### src/rtl/serial_subtractor_if.sv
// -----------------------------------------------------------------------------
// serial_subtractor_if
//
// Purpose:
//   Bundles the start/done request handshake, the operand inputs and the
//   result outputs of the bit-serial subtractor into one interface.
//
// Handshake semantics:
//   The requester raises start with a, b and bin valid. The request is taken
//   only on a rising clock edge where the subtractor is idle; busy rises right
//   after that edge, so a requester holding start can use busy as its
//   acceptance flag. Operands are don't-care at every other edge. done is a
//   one-cycle pulse meaning diff/bout/ovf were just updated; those three hold
//   their values until the next completion. start seen while busy or done
//   is high is dropped, not queued.
//
// Signals:
//   start  requester -> subtractor  request, sampled only when idle
//   a      requester -> subtractor  minuend (WIDTH bits)
//   b      requester -> subtractor  subtrahend (WIDTH bits)
//   bin    requester -> subtractor  borrow-in
//   busy   subtractor -> requester  high while bits are being processed
//   done   subtractor -> requester  one-cycle completion pulse
//   diff   subtractor -> requester  (a - b - bin) mod 2^WIDTH
//   bout   subtractor -> requester  borrow-out, 1 iff a < b + bin (unsigned)
//   ovf    subtractor -> requester  signed overflow flag
//
// Modports:
//   master  the requesting side
//   slave   the subtractor itself
// -----------------------------------------------------------------------------
interface serial_subtractor_if #(
  parameter int WIDTH = 8
);

  logic             start;
  logic [WIDTH-1:0] a;
  logic [WIDTH-1:0] b;
  logic             bin;
  logic             busy;
  logic             done;
  logic [WIDTH-1:0] diff;
  logic             bout;
  logic             ovf;

  modport master (
    output start,
    output a,
    output b,
    output bin,
    input  busy,
    input  done,
    input  diff,
    input  bout,
    input  ovf
  );

  modport slave (
    input  start,
    input  a,
    input  b,
    input  bin,
    output busy,
    output done,
    output diff,
    output bout,
    output ovf
  );

endinterface : serial_subtractor_if

### src/rtl/serial_subtractor.sv
// -----------------------------------------------------------------------------
// serial_subtractor
//
// Purpose:
//   Bit-serial WIDTH-bit subtractor computing diff = a - b - bin, one bit per
//   clock, LSB first. A single full-subtractor cell and a borrow flip-flop do
//   the arithmetic; a three-state FSM (IDLE, RUN, DONE) sequences it.
//
//   Timing, with the request accepted at edge k:
//     edges k+1 .. k+WIDTH  process bits 0 .. WIDTH-1
//     edge  k+WIDTH         results registered, done rises
//     edge  k+WIDTH+1       done falls, back to IDLE
//     edge  k+WIDTH+2       earliest edge a new request is accepted
//
// Ports:
//   clk        clock, all state changes on the rising edge
//   rst_n      asynchronous active-low reset
//   io         serial_subtractor_if.slave (start/a/b/bin in,
//              busy/done/diff/bout/ovf out)
//   dbg_state  current FSM state (0 IDLE, 1 RUN, 2 DONE)
// -----------------------------------------------------------------------------
module serial_subtractor #(
  parameter int WIDTH = 8
) (
  input  logic                  clk,
  input  logic                  rst_n,
  serial_subtractor_if.slave    io,
  output logic [1:0]            dbg_state
);

  localparam int CNT_W = (WIDTH > 2) ? $clog2(WIDTH) : 1;
  localparam logic [CNT_W-1:0] LAST_BIT = CNT_W'(WIDTH - 1);

  typedef enum logic [1:0] {
    ST_IDLE = 2'd0,
    ST_RUN  = 2'd1,
    ST_DONE = 2'd2
  } state_e;

  // ---------------------------------------------------------------------------
  // State registers
  // ---------------------------------------------------------------------------
  state_e           state_q,  state_d;
  logic [WIDTH-1:0] a_sh_q,   a_sh_d;    // minuend, shifted right each RUN edge
  logic [WIDTH-1:0] b_sh_q,   b_sh_d;    // subtrahend, shifted right each RUN edge
  logic [WIDTH-1:0] d_sh_q,   d_sh_d;    // result bits enter at the MSB
  logic             br_q,     br_d;      // running borrow
  logic [CNT_W-1:0] cnt_q,    cnt_d;     // index of the bit being processed
  logic             a_msb_q,  a_msb_d;   // operand sign bits kept for ovf
  logic             b_msb_q,  b_msb_d;
  logic             busy_q,   busy_d;
  logic             done_q,   done_d;
  logic [WIDTH-1:0] diff_q,   diff_d;
  logic             bout_q,   bout_d;
  logic             ovf_q,    ovf_d;

  // ---------------------------------------------------------------------------
  // Full-subtractor cell on the current LSBs
  // ---------------------------------------------------------------------------
  logic             a0;
  logic             b0;
  logic             d_bit;
  logic             br_next;
  logic [WIDTH-1:0] d_sh_next;

  always_comb begin
    a0        = a_sh_q[0];
    b0        = b_sh_q[0];
    d_bit     = a0 ^ b0 ^ br_q;
    // Borrow out when a0 < b0, or when the bits are equal and a borrow came in.
    br_next   = (~a0 & b0) | (~(a0 ^ b0) & br_q);
    d_sh_next = {d_bit, d_sh_q[WIDTH-1:1]};
  end

  // ---------------------------------------------------------------------------
  // Next-state logic
  // ---------------------------------------------------------------------------
  always_comb begin
    state_d = state_q;
    a_sh_d  = a_sh_q;
    b_sh_d  = b_sh_q;
    d_sh_d  = d_sh_q;
    br_d    = br_q;
    cnt_d   = cnt_q;
    a_msb_d = a_msb_q;
    b_msb_d = b_msb_q;
    busy_d  = busy_q;
    done_d  = done_q;
    diff_d  = diff_q;
    bout_d  = bout_q;
    ovf_d   = ovf_q;

    unique case (state_q)
      ST_IDLE: begin
        done_d = 1'b0;
        if (io.start) begin
          a_sh_d  = io.a;
          b_sh_d  = io.b;
          d_sh_d  = '0;
          br_d    = io.bin;
          cnt_d   = '0;
          a_msb_d = io.a[WIDTH-1];
          b_msb_d = io.b[WIDTH-1];
          busy_d  = 1'b1;
          state_d = ST_RUN;
        end
      end

      ST_RUN: begin
        a_sh_d = {1'b0, a_sh_q[WIDTH-1:1]};
        b_sh_d = {1'b0, b_sh_q[WIDTH-1:1]};
        d_sh_d = d_sh_next;
        br_d   = br_next;
        cnt_d  = cnt_q + CNT_W'(1);
        if (cnt_q == LAST_BIT) begin
          // Last bit: the outputs take the freshly completed word directly,
          // so they change only on this edge.
          cnt_d   = '0;
          diff_d  = d_sh_next;
          bout_d  = br_next;
          // Overflow only possible when operand signs differ; it happened if
          // the result sign disagrees with the minuend sign.
          ovf_d   = (a_msb_q != b_msb_q) && (d_bit != a_msb_q);
          busy_d  = 1'b0;
          done_d  = 1'b1;
          state_d = ST_DONE;
        end
      end

      ST_DONE: begin
        done_d  = 1'b0;
        state_d = ST_IDLE;
      end

      default: begin
        busy_d  = 1'b0;
        done_d  = 1'b0;
        state_d = ST_IDLE;
      end
    endcase
  end

  // ---------------------------------------------------------------------------
  // Registers
  // ---------------------------------------------------------------------------
  always_ff @(posedge clk or negedge rst_n) begin
    if (!rst_n) begin
      state_q <= ST_IDLE;
      a_sh_q  <= '0;
      b_sh_q  <= '0;
      d_sh_q  <= '0;
      br_q    <= 1'b0;
      cnt_q   <= '0;
      a_msb_q <= 1'b0;
      b_msb_q <= 1'b0;
      busy_q  <= 1'b0;
      done_q  <= 1'b0;
      diff_q  <= '0;
      bout_q  <= 1'b0;
      ovf_q   <= 1'b0;
    end else begin
      state_q <= state_d;
      a_sh_q  <= a_sh_d;
      b_sh_q  <= b_sh_d;
      d_sh_q  <= d_sh_d;
      br_q    <= br_d;
      cnt_q   <= cnt_d;
      a_msb_q <= a_msb_d;
      b_msb_q <= b_msb_d;
      busy_q  <= busy_d;
      done_q  <= done_d;
      diff_q  <= diff_d;
      bout_q  <= bout_d;
      ovf_q   <= ovf_d;
    end
  end

  // ---------------------------------------------------------------------------
  // Outputs
  // ---------------------------------------------------------------------------
  assign io.busy   = busy_q;
  assign io.done   = done_q;
  assign io.diff   = diff_q;
  assign io.bout   = bout_q;
  assign io.ovf    = ovf_q;
  assign dbg_state = state_q;

endmodule : serial_subtractor

### src/flat_wrapper.sv
// flat-port wrapper written by rule: the top's interface ports become plain ports
module serial_subtractor_flat 
#(
  parameter int WIDTH = 8
)
  (clk, rst_n, dbg_state, io_start, io_a, io_b, io_bin, io_busy, io_done, io_diff, io_bout, io_ovf);
  serial_subtractor_if #(.WIDTH(WIDTH)) io_i ();
  input  logic clk;
  input  logic rst_n;
  output logic [1:0] dbg_state;
  input wire logic [$bits(io_i.start)-1:0] io_start;
  input wire logic [$bits(io_i.a)-1:0] io_a;
  input wire logic [$bits(io_i.b)-1:0] io_b;
  input wire logic [$bits(io_i.bin)-1:0] io_bin;
  output wire logic [$bits(io_i.busy)-1:0] io_busy;
  output wire logic [$bits(io_i.done)-1:0] io_done;
  output wire logic [$bits(io_i.diff)-1:0] io_diff;
  output wire logic [$bits(io_i.bout)-1:0] io_bout;
  output wire logic [$bits(io_i.ovf)-1:0] io_ovf;
  assign io_i.start = io_start;
  assign io_i.a = io_a;
  assign io_i.b = io_b;
  assign io_i.bin = io_bin;
  assign io_busy = io_i.busy;
  assign io_done = io_i.done;
  assign io_diff = io_i.diff;
  assign io_bout = io_i.bout;
  assign io_ovf = io_i.ovf;
  serial_subtractor #(.WIDTH(WIDTH)) u_core (.clk(clk), .rst_n(rst_n), .io(io_i), .dbg_state(dbg_state));
endmodule
### config.mk
export PLATFORM = asap7
export DESIGN_NAME = serial_subtractor_flat
export DESIGN_NICKNAME = d
export VERILOG_FILES = /design/src/rtl/serial_subtractor_if.sv /design/src/rtl/serial_subtractor.sv /design/src/flat_wrapper.sv
export SDC_FILE = /design/constraint.sdc
export NUM_CORES = 1
export LEC_CHECK = 0
export BUFFER_PORTS_ARGS = -buffer_cell BUFx2_ASAP7_75t_R
export CAP_MARGIN = 10
export CORE_UTILIZATION = 40
export CORNER = BC
export DETAILED_ROUTE_END_ITERATION = 12
export PLACE_DENSITY = 0.65
export SLEW_MARGIN = 20
export SYNTH_ARGS = -nofsm -noshare
export SYNTH_HDL_FRONTEND = slang
export SYNTH_SLANG_ARGS = --single-unit
### constraint.sdc
# times in ps, capacitances in fF
create_clock -name clk -period 368 [get_ports clk]
set_input_delay 55.2 -clock clk [delete_from_list [all_inputs] [get_ports clk]]
set_output_delay 55.2 -clock clk [all_outputs]
set_load 2 [all_outputs]
==> impl_metrics.tcl, run 1 <==
set metrics [dict create \
    ctsHoldBuffers 0 \
    max_freq_mhz 4270 \
    power_density_nw_per_um2 24600 \
    cp_max_fo 19 \
    cts_made_buffers 5 \
    grt_max_degree 44 \
    worstMarginPinSlew_ps 144 \
    final_max_slew_viol_count 0 \
    antenna_cells 0 \
    rsz0062_at_grt "no" \
    synth_top_area_cell "DFFASRHQNx1" \
    grt_pass1_wl_um 846 \
    ys_seq_area_share_pct 54.6 \
    relSlewSlack_pct 55.1 \
    cts_resized 0 \
    htree_levels 2 \
    setup_viol 0 \
    ys_ff_latch 43 \
    dr.pass1.iters 2 \
    fin_nets 283 \
    via_count 1937 \
    wirelength_um 501 \
    core_area_um2 71.9 \
    p_leak_nw 14.3 \
    min_path_type "in -> reg" \
    drc 0 \
    overflow 0 \
    critPathRequiredTime_ps 313 \
    grt_usage_pct 5.92 \
    drt_iter0_drc 78 \
    vias_per_cell 5.96 \
    clkSlewWorstSetupHoldPaths_ps 29 \
    syn-cell-area_um2 29.9 \
    hold_violations 0 \
    syn_to_final_growth_pct 18.6 \
    grt_pass1_vias 1888 \
    clockRootBuffer "BUFx2" \
    drive_above_1_share_pct 29.3 \
    yosys.area.top_type_share_pct 54.6 \
    dp_hpwl_um 352 \
    die_w_um 10.6 \
    ant_nets 0 \
    cts_tree "done" \
    cts_setup_buffers 0 \
    clock_latency_ps 40 \
    period_minus_slack_ps 234 \
    endpoint_kind "primary output" \
    rows 31 \
    clockBufferDepth 2 \
    io_pins 34 \
    stdcell_area_um2 35.4 \
    place_congestion 0.525 \
    wire_per_inst_um 1.54 \
    drv_cap 0 \
    fin_setup_tns_ps 0 \
    critPathLaunchType "flip-flop" \
    avgSynthCellArea_um2 0.157 \
    ys_warn_count 1 \
    timing.critical_path.arrival_ps 179 \
    die_h_um 10.6 \
    status "finished clean" \
    cts.sinks 43 \
    max-vdd-ir-drop_uv 3990 \
    worst_hold_slack_ps 27.7 \
    fin_crit_sh_pct 63.7 \
    worstSetupPathType "reg -> out" \
    dpl_cell_area_um2 34.9 \
    synthCells 190 \
    fin_skew_ps 4.10 \
    port_buffers 33 \
    initial_core_util_pct 41.6 \
    die_area_um2 113 \
    synth_cell_types 28 \
    synth.area.top_cells "DFFASRHQNx1 55%, AOI21x1 6.6%, OA211x2 6.2%, INVx1 4.7%, OR3x1 4.7%" \
]
[flip-flops by register name, summed over array words and instances (netlist names), 2 cells and up]
signal            flops
u_core.cnt_q          3
u_core.b_sh_q         8
u_core.dbg_state      2
u_core.d_sh_q         7
u_core.a_sh_q         8
u_core.io.diff        8
[cell usage after synthesis (all sizes together)]
cell,count
OR4,1
AOI21,17
AO32,1
AO21,4
OAI21,7
OA211,16
INV,35
AO22,1
AND3,1
NOR2,1
OAI22,6
OA21,12
BUF,10
DFFASRHQN,43
OR3,18
FA,1
AND2,2
TIEHI,1
NAND2,13
[where the power goes]
group / switching [mW] / internal (mW) / leakage (nW) / total (mW)
logic: 0.203 / 0.201 / 8.98 / 0.404
registers: 0.0847 / 0.299 / 4.94 / 0.384
clock network: 0.0573 / 0.0250 / 0.359 / 0.0822
[logic make-up (layout without fill, tap and decap cells)]
group / after synthesis / in the layout / share of synthesized area (%)
compound gates: 64 / 64 / 24.6
buf+inv: 45 / 76 / 9.08
flops: 43 / 43 / 54.6
simple gates: 36 / 36 / 10.9
fa+ha+maj: 1 / 1 / 0.683
other cells: 1 / 43 / 0.146
[area by class of cell]
class / instances / area, um^2
clock buffer: 6 / 0.437
clock inverter: 2 / 0.146
sequential: 43 / 16.3
tie: 43 / 1.88
fill: 402 / 36.4
timing repair buffer: 33 / 2.41
inverter: 35 / 1.65
multi-input combinational: 101 / 10.8
tap: 62 / 1.81
[worst paths after layout]
check / from / endpoint / slack, ps / depth (start not counted)
worst max-delay path: u_core.dbg_state[0]$_DFFE_PN0P_ / dbg_state[0] / 134 / 2
worst min-delay path: io_b[7] / u_core.b_sh_q[7]$_DFFE_PN0P_ / 28 / 3
worst max register to register: u_core.dbg_state[0]$_DFFE_PN0P_ / u_core.cnt_q[1]$_DFFE_PN0P_ / 134 / 4
worst min register to register: u_core.a_sh_q[7]$_DFFE_PN0P_ / u_core.a_sh_q[7]$_DFFE_PN0P_ / 38 / 1
max in group asynchronous: rst_n / u_core.a_sh_q[1]$_DFFE_PN0P_ / 300 / 1
min in group asynchronous: rst_n / u_core.b_sh_q[2]$_DFFE_PN0P_ / 34 / 1
[worst max-delay path, stage by stage, from the launching register on]
cell	delay, ps
DFFASRHQNx1	87
INVx2	30
BUFx2	22
[cell usage in the layout (no fill, tap or decap)]
cell,n
AND2x2,2
AND3x1,1
AO21x1,4
AO22x1,1
AO32x1,1
AOI21x1,17
BUFx2,39
DFFASRHQNx1,43
FAx1,1
INVx1,32
INVx2,1
INVx3,3
INVx6,1
NAND2x1,12
NAND2x2,1
NOR2x1,1
OA211x2,16
OA21x2,12
OAI21x1,7
OAI22x1,6
OR3x1,16
OR3x2,2
OR4x1,1
TIEHIx1,43
[per-layer routing]
layer / up-vias / GRT usage (%) / routed length, um
M7: - / 0 / 0
M6: 0 / 0 / 0
M5: 0 / 2.96 / 27
M4: 31 / 1.73 / 31
M3: 87 / 11.8 / 249
M2: 1087 / 12.5 / 192
M1: 732 / - / -
[metrics by stage]
step | std cells | power, mW | utilization, % | setup slack (ps)
2_1_floorplan | 232 | 0.743 | - | 182
3_3_place_gp | 317 | 0.792 | 48.5 | 139
3_5_place_dp | 317 | 0.797 | 48.5 | 135
4_1_cts | 325 | 0.876 | 49.3 | 131
5_1_grt | 325 | 0.907 | 49.3 | 124
6_report | 325 | 0.870 | 49.3 | 134
No activity file was read; power rests on OpenSTA's default activity.
==> run 2, diff against run 1 <==
--- a/config.mk
+++ b/config.mk
@@ -5,6 +5,7 @@
 export SDC_FILE = /design/constraint.sdc
 export NUM_CORES = 1
 export LEC_CHECK = 0
+export ABC_AREA = 1
 export BUFFER_PORTS_ARGS = -buffer_cell BUFx2_ASAP7_75t_R
 export CAP_MARGIN = 10
 export CORE_UTILIZATION = 40
==> constraint.sdc (replaced) <==
# times in ps, capacitances in fF
create_clock -name clk -period 240 [get_ports clk]
set_input_delay 36 -clock clk [delete_from_list [all_inputs] [get_ports clk]]
set_output_delay 36 -clock clk [all_outputs]
set_load 2 [all_outputs]
==> impl_metrics.tcl, run 2 <==
set metrics [dict create \
    port_buffers 33 \
    fin_skew_ps 4.86 \
    period_minus_slack_ps 189 \
    via_count 2047 \
    clockBufferDepth 2 \
    ys_warn_count 1 \
    use_m4_pct 1.74 \
    fin_setup_tns_ps 0 \
    synthAdderAreaFrac_pct 0.626 \
    drc 0 \
    rows 33 \
    cp_max_fo 9 \
    synth_flop_cell "DFFASRHQNx1" \
    status "finished clean" \
    cts_resized 0 \
    htree_levels 2 \
    die_area_um2 122 \
    yosysMostFrequentCell "OAI21x1" \
    vias_per_cell 5.85 \
    ys_seq_area_share_pct 50.0 \
    antenna_cells 0 \
    grt_pass1_wl_um 923 \
    final_cell_mix "55 x OAI21x1, 43 x DFFASRHQNx1, 43 x TIEHIx1" \
    wirelength_um 539 \
    overflow 0 \
    async_flop_share_pct 100 \
    p_leak_nw 15.7 \
    min_path_type "in -> reg" \
    synthCells 211 \
    synth.area.top_cells "DFFASRHQNx1 50%, OAI21x1 20%, NAND2x1 5.9%, AND3x1 4.3%, INVx1 4.3%" \
    hold_end "u_core.b_sh_q[6]$_DFFE_PN0P_" \
    syn_to_final_growth_pct 17.1 \
    grt_usage_pct 5.86 \
    grt_use_m3_pct 11.0 \
    synth_cell_types 23 \
    place_congestion 0.512 \
    critPathRequiredTime_ps 204 \
    yosys.area.top_type_share_pct 50.0 \
    fin_crit_sh_pct 78.9 \
    max-vdd-ir-drop_uv 6510 \
    ff2ff_path_depth 4 \
    cts_tree "done" \
    yosys.area_share.simple_pct 13.2 \
    grt_pass1_vias 1965 \
    rsz0062_at_grt "no" \
    cts.sinks 43 \
    timing.critical_path.arrival_ps 153 \
    endpoint_kind "primary output" \
    initial_core_util_pct 40.9 \
    relSlewSlack_pct 53.5 \
    synth_compound_area_share_pct 24.8 \
    worstMarginPinSlew_ps 149 \
    grt_max_degree 44 \
    cts_made_buffers 5 \
    cts_setup_buffers 0 \
    use_m2_pct 14.0 \
    core_area_um2 79.9 \
    synth_comb_area_leader "compound AO/OA/AOI/OAI gates" \
    r2r_setup_slack_ps 62 \
    drt_iter0_drc 32 \
    ys_ff_latch 43 \
    setup_viol 0 \
    worstSetupPathType "reg -> out" \
    drive_above_1_share_pct 18.7 \
    grt_busiest_layer "M2" \
    critPathLaunchType "flip-flop" \
    hold_violations 0 \
    r2r_start "u_core.cnt_q[0]$_DFFE_PN0P_" \
    min_path_cells 3 \
    wire_per_inst_um 1.54 \
    layout.cells.most_common "OAI21x1" \
    max_freq_mhz 5280 \
    ant_nets 0 \
    die_w_um 11.0 \
    power_density_nw_per_um2 36300 \
    dr.pass1.iters 3 \
    finalNonFillerCells 350 \
    ctsHoldBuffers 0 \
    fin_nets 304 \
    nFillCells 437 \
    clock_latency_ps 41 \
    clockRootBuffer "BUFx2" \
    clkSlewWorstSetupHoldPaths_ps 30 \
    final_max_slew_viol_count 0 \
    syn-cell-area_um2 32.6 \
    worstReg2RegEnd "u_core.cnt_q[2]$_DFFE_PN0P_" \
    yosys-top-cells-count "55 x OAI21x1, 43 x DFFASRHQNx1, 32 x INVx1, 22 x NAND2x1, 16 x AND3x1" \
    dp_hpwl_um 379 \
    synth_top_area_cell "DFFASRHQNx1" \
    holdCritStartpoint "io_b[6]" \
    io_pins 34 \
    drv_cap 0 \
    avgSynthCellArea_um2 0.155 \
    synth-xor-area-share_pct 0.492 \
    die_h_um 11.0 \
    dp_cells 342 \
]
==> run 2: stage by stage <==
stage / power [mW] / worst slack, ps / area, um^2 / util, % / hold WS [ps]
finish: 1.39 / 50.7 / 38.2 / 47.8 / 7.43
detailed placement: 1.25 / 66.3 / 37.5 / 46.9 / 38.5
floorplan: 1.19 / 79.1 / 34.5 / - / 19.1
CTS: 1.40 / 50.9 / 38.2 / 47.8 / 6.16
global placement: 1.24 / 69.7 / 37.5 / 46.9 / 37.8
global route: 1.45 / 44.3 / 38.2 / 47.8 / 4.86
==> run 2: layout make-up <==
type / instances / area [um^2] / share of cell area [%]
multi-input cells: 117 / 12.8 / 33.5
tie cells: 43 / 1.88 / 4.92
flip-flops and latches: 43 / 16.3 / 42.7
inverters: 36 / 1.75 / 4.58
repair buffers: 37 / 2.81 / 7.36
well taps: 66 / 1.92 / 5.04
clock inverters: 1 / 0.0875 / 0.229
clock buffers: 7 / 0.671 / 1.76
==> run 2: where the power goes <==
part / switching (mW) / total [mW] / internal, mW
sequential: 0.0930 / 0.518 / 0.426
combinational: 0.447 / 0.714 / 0.268
clock: 0.0895 / 0.154 / 0.0646
==> run 2: how the worst max path moves through the flow <==
stage / start / to / depth (start not counted)
after floorplan: u_core.b_sh_q[0]$_DFFE_PN0P_ / u_core.io.ovf$_DFFE_PN0P_ / 6
after global placement: u_core.cnt_q[0]$_DFFE_PN0P_ / u_core.cnt_q[2]$_DFFE_PN0P_ / 4
after detailed placement: u_core.cnt_q[0]$_DFFE_PN0P_ / u_core.cnt_q[2]$_DFFE_PN0P_ / 4
after CTS: u_core.dbg_state[0]$_DFFE_PN0P_ / dbg_state[0] / 2
after global routing: u_core.dbg_state[0]$_DFFE_PN0P_ / dbg_state[0] / 2
final: u_core.dbg_state[0]$_DFFE_PN0P_ / dbg_state[0] / 2
==> run 2: layer usage <==
metal,share of wire [%],routed length [um]
M7,0,0
M5,4.6,25
M6,0,0
M2,41,223
M3,47,253
M4,6.7,36
==> run 2: cell families (layout without fill, tap and decap cells) <==
logic type,after synthesis,in the layout
compound gates,68,68
buf+inv,50,81
simple gates,47,47
flops,43,43
fa+ha+maj,1,1
other cells,1,43
xor+xnor,1,1
==> run 2: worst max-delay path, stage by stage, from the launching register on <==
cell,delay [ps]
DFFASRHQNx1,56
INVx1,32
BUFx2,24
==> run 3, diff against run 2 <==
--- a/config.mk
+++ b/config.mk
@@ -11,7 +11,7 @@
 export CORE_UTILIZATION = 40
 export CORNER = BC
 export DETAILED_ROUTE_END_ITERATION = 12
-export PLACE_DENSITY = 0.65
+export PLACE_DENSITY = 0.67
 export SLEW_MARGIN = 20
 export SYNTH_ARGS = -nofsm -noshare
 export SYNTH_HDL_FRONTEND = slang
==> constraint.sdc (replaced) <==
# times in ps, capacitances in fF
create_clock -name clk -period 160 [get_ports clk]
set_input_delay 24 -clock clk [delete_from_list [all_inputs] [get_ports clk]]
set_output_delay 24 -clock clk [all_outputs]
set_load 2 [all_outputs]
==> impl_metrics.tcl, run 3 (synthesized netlist as in run 2, its figures left out) <==
set metrics [dict create \
    final_cell_mix "57 x BUFx2, 55 x OAI21x1, 43 x DFFASRHQNx1, 43 x TIEHIx1, 29 x INVx1" \
    vias_per_cell 5.63 \
    fin_skew_ps 5.15 \
    grt_busiest_layer "M2" \
    place_congestion 0.525 \
    min_path_type "in -> async" \
    power_density_nw_per_um2 53500 \
    grt_pass1_wl_um 947 \
    grt_max_degree 21 \
    endpoint_kind "flip-flop" \
    relSlewSlack_pct 81.3 \
    use_m4_pct 1.48 \
    use_m2_pct 13.8 \
    cts_tree "done" \
    rsz0062_at_grt "yes" \
    worst_slack_ps 3.61 \
    die_h_um 11.0 \
    dpl_cell_area_um2 38.4 \
    status "finished clean" \
    port_buffers 33 \
    period_minus_slack_ps 156 \
    critPathLaunchType "flip-flop" \
    wire_per_inst_um 1.46 \
    cts.sinks 43 \
    fin_nets 342 \
    pre_cts_slack_ps 1.61 \
    grt_pass1_vias 2154 \
    drive_above_1_share_pct 29.2 \
    grt_usage_pct 5.97 \
    syn_to_final_growth_pct 26.7 \
    initial_core_util_pct 40.9 \
    antenna_cells 0 \
    dr.pass1.iters 4 \
    grt_use_m3_pct 11.8 \
    cts_made_buffers 5 \
    clockRootBuffer "BUFx2" \
    dp_hpwl_um 406 \
    worstMarginPinSlew_ps 60.0 \
    fin_setup_tns_ps 0 \
    stdcell_area_um2 41.3 \
    fin_crit_sh_pct 97.7 \
    drt_iter0_drc 63 \
    drv_cap 0 \
    clockBufferDepth 2 \
    worstSetupPathType "reg -> reg" \
    drc 0 \
    critPathRequiredTime_ps 185 \
    core_area_um2 79.9 \
    layout.cells.most_common "BUFx2" \
    clkSlewWorstSetupHoldPaths_ps 31 \
    die_w_um 11.0 \
    max-vdd-ir-drop_uv 11600 \
    via_count 2186 \
    seqCellArea_um2 16.3 \
    io_pins 34 \
    die_area_um2 122 \
    setup_viol 0 \
    hold_violations 0 \
    p_leak_nw 18.3 \
    nFillCells 448 \
    clock_latency_ps 41 \
    ant_nets 0 \
    rows 33 \
    overflow 0 \
    cp_max_fo 2 \
    htree_levels 2 \
    final_max_slew_viol_count 0 \
    timing.critical_path.arrival_ps 182 \
    wirelength_um 566 \
    max_freq_mhz 6390 \
    multi_input_area_um2 12.8 \
]
[run 3: cell types whose count changed in the layout (fill, tap and decap cells not counted), moves of 2 or more]
cell	delta
BUFx2	+18
BUFx3	+16
BUFx6f	+3
INVx1	-3
INVx2	+3
INVx3	+2
[run 3: final cells by class]
cell class | count | area share (%)
clock buffer | 6 | 1.06
clock inverter | 2 | 0.353
timing repair buffer | 75 | 14.7
tap | 66 | 4.65
sequential | 43 | 39.4
multi-input combinational | 117 | 30.9
tie | 43 | 4.55
inverter | 36 | 4.34
[run 3: per-layer routing]
layer  share of wire, %  wire length [um]
M3                   51               286
M2                   38               215
M6                    0                 0
M5                  3.7                21
M7                    0                 0
M4                  7.6                43
[run 3: where the power goes]
part	total (mW)	switching, mW	leakage, nW	internal [mW]
Clock	0.192	0.134	0.359	0.0576
Combinational	1.26	0.723	13.1	0.535
Sequential	0.763	0.125	4.82	0.638
Total	2.21	0.983	18.3	1.23
[run 3: worst paths after layout]
| kind | from | end | slack (ps) | depth (start not counted) |
|---|---|---|---|---|
| max in group asynchronous | rst_n | u_core.d_sh_q[3]$_DFFE_PN0P_ | 132 | 3 |
| min reg2reg | u_core.b_sh_q[7]$_DFFE_PN0P_ | u_core.b_sh_q[7]$_DFFE_PN0P_ | 38 | 1 |
| max reg2reg | u_core.br_q$_DFFE_PN0P_ | u_core.io.ovf$_DFFE_PN0P_ | 4 | 7 |
| max | u_core.br_q$_DFFE_PN0P_ | u_core.io.ovf$_DFFE_PN0P_ | 4 | 7 |
| min | rst_n | u_core.d_sh_q[7]$_DFFE_PN0P_ | 3 | 3 |
| min in group clk | io_b[6] | u_core.b_sh_q[6]$_DFFE_PN0P_ | 7 | 4 |
[run 3: worst max-delay path, cell delays in order, from the launching register on]
cell and delay [ps]:
DFFASRHQNx1 46, INVx2 11, FAx1 33, BUFx3 19
INVx2 6, NOR2x1 9, NOR2x1 9, OAI21x1 9
[run 3: timing repair]
item                       4_1_cts  5_1_grt
setup endpoints to repair        4       11
setup buffers                    3        7
hold buffers                    19        0
hold endpoints to repair        32        0
gates resized for setup          3        1
pin swaps                        1        2
[run 3: metrics by stage]
| step | hold WS (ps) | power (mW) | utilization [%] | std cells |
|---|---|---|---|---|
| floorplan | 7.10 | 1.79 | - | 253 |
| global placement | 29.1 | 1.93 | 48.0 | 351 |
| detailed placement | 28.9 | 1.94 | 48.0 | 351 |
| CTS | 2.88 | 2.18 | 50.9 | 381 |
| global route | 2.84 | 2.30 | 51.8 | 388 |
| finish | 3.06 | 2.21 | 51.8 | 388 |
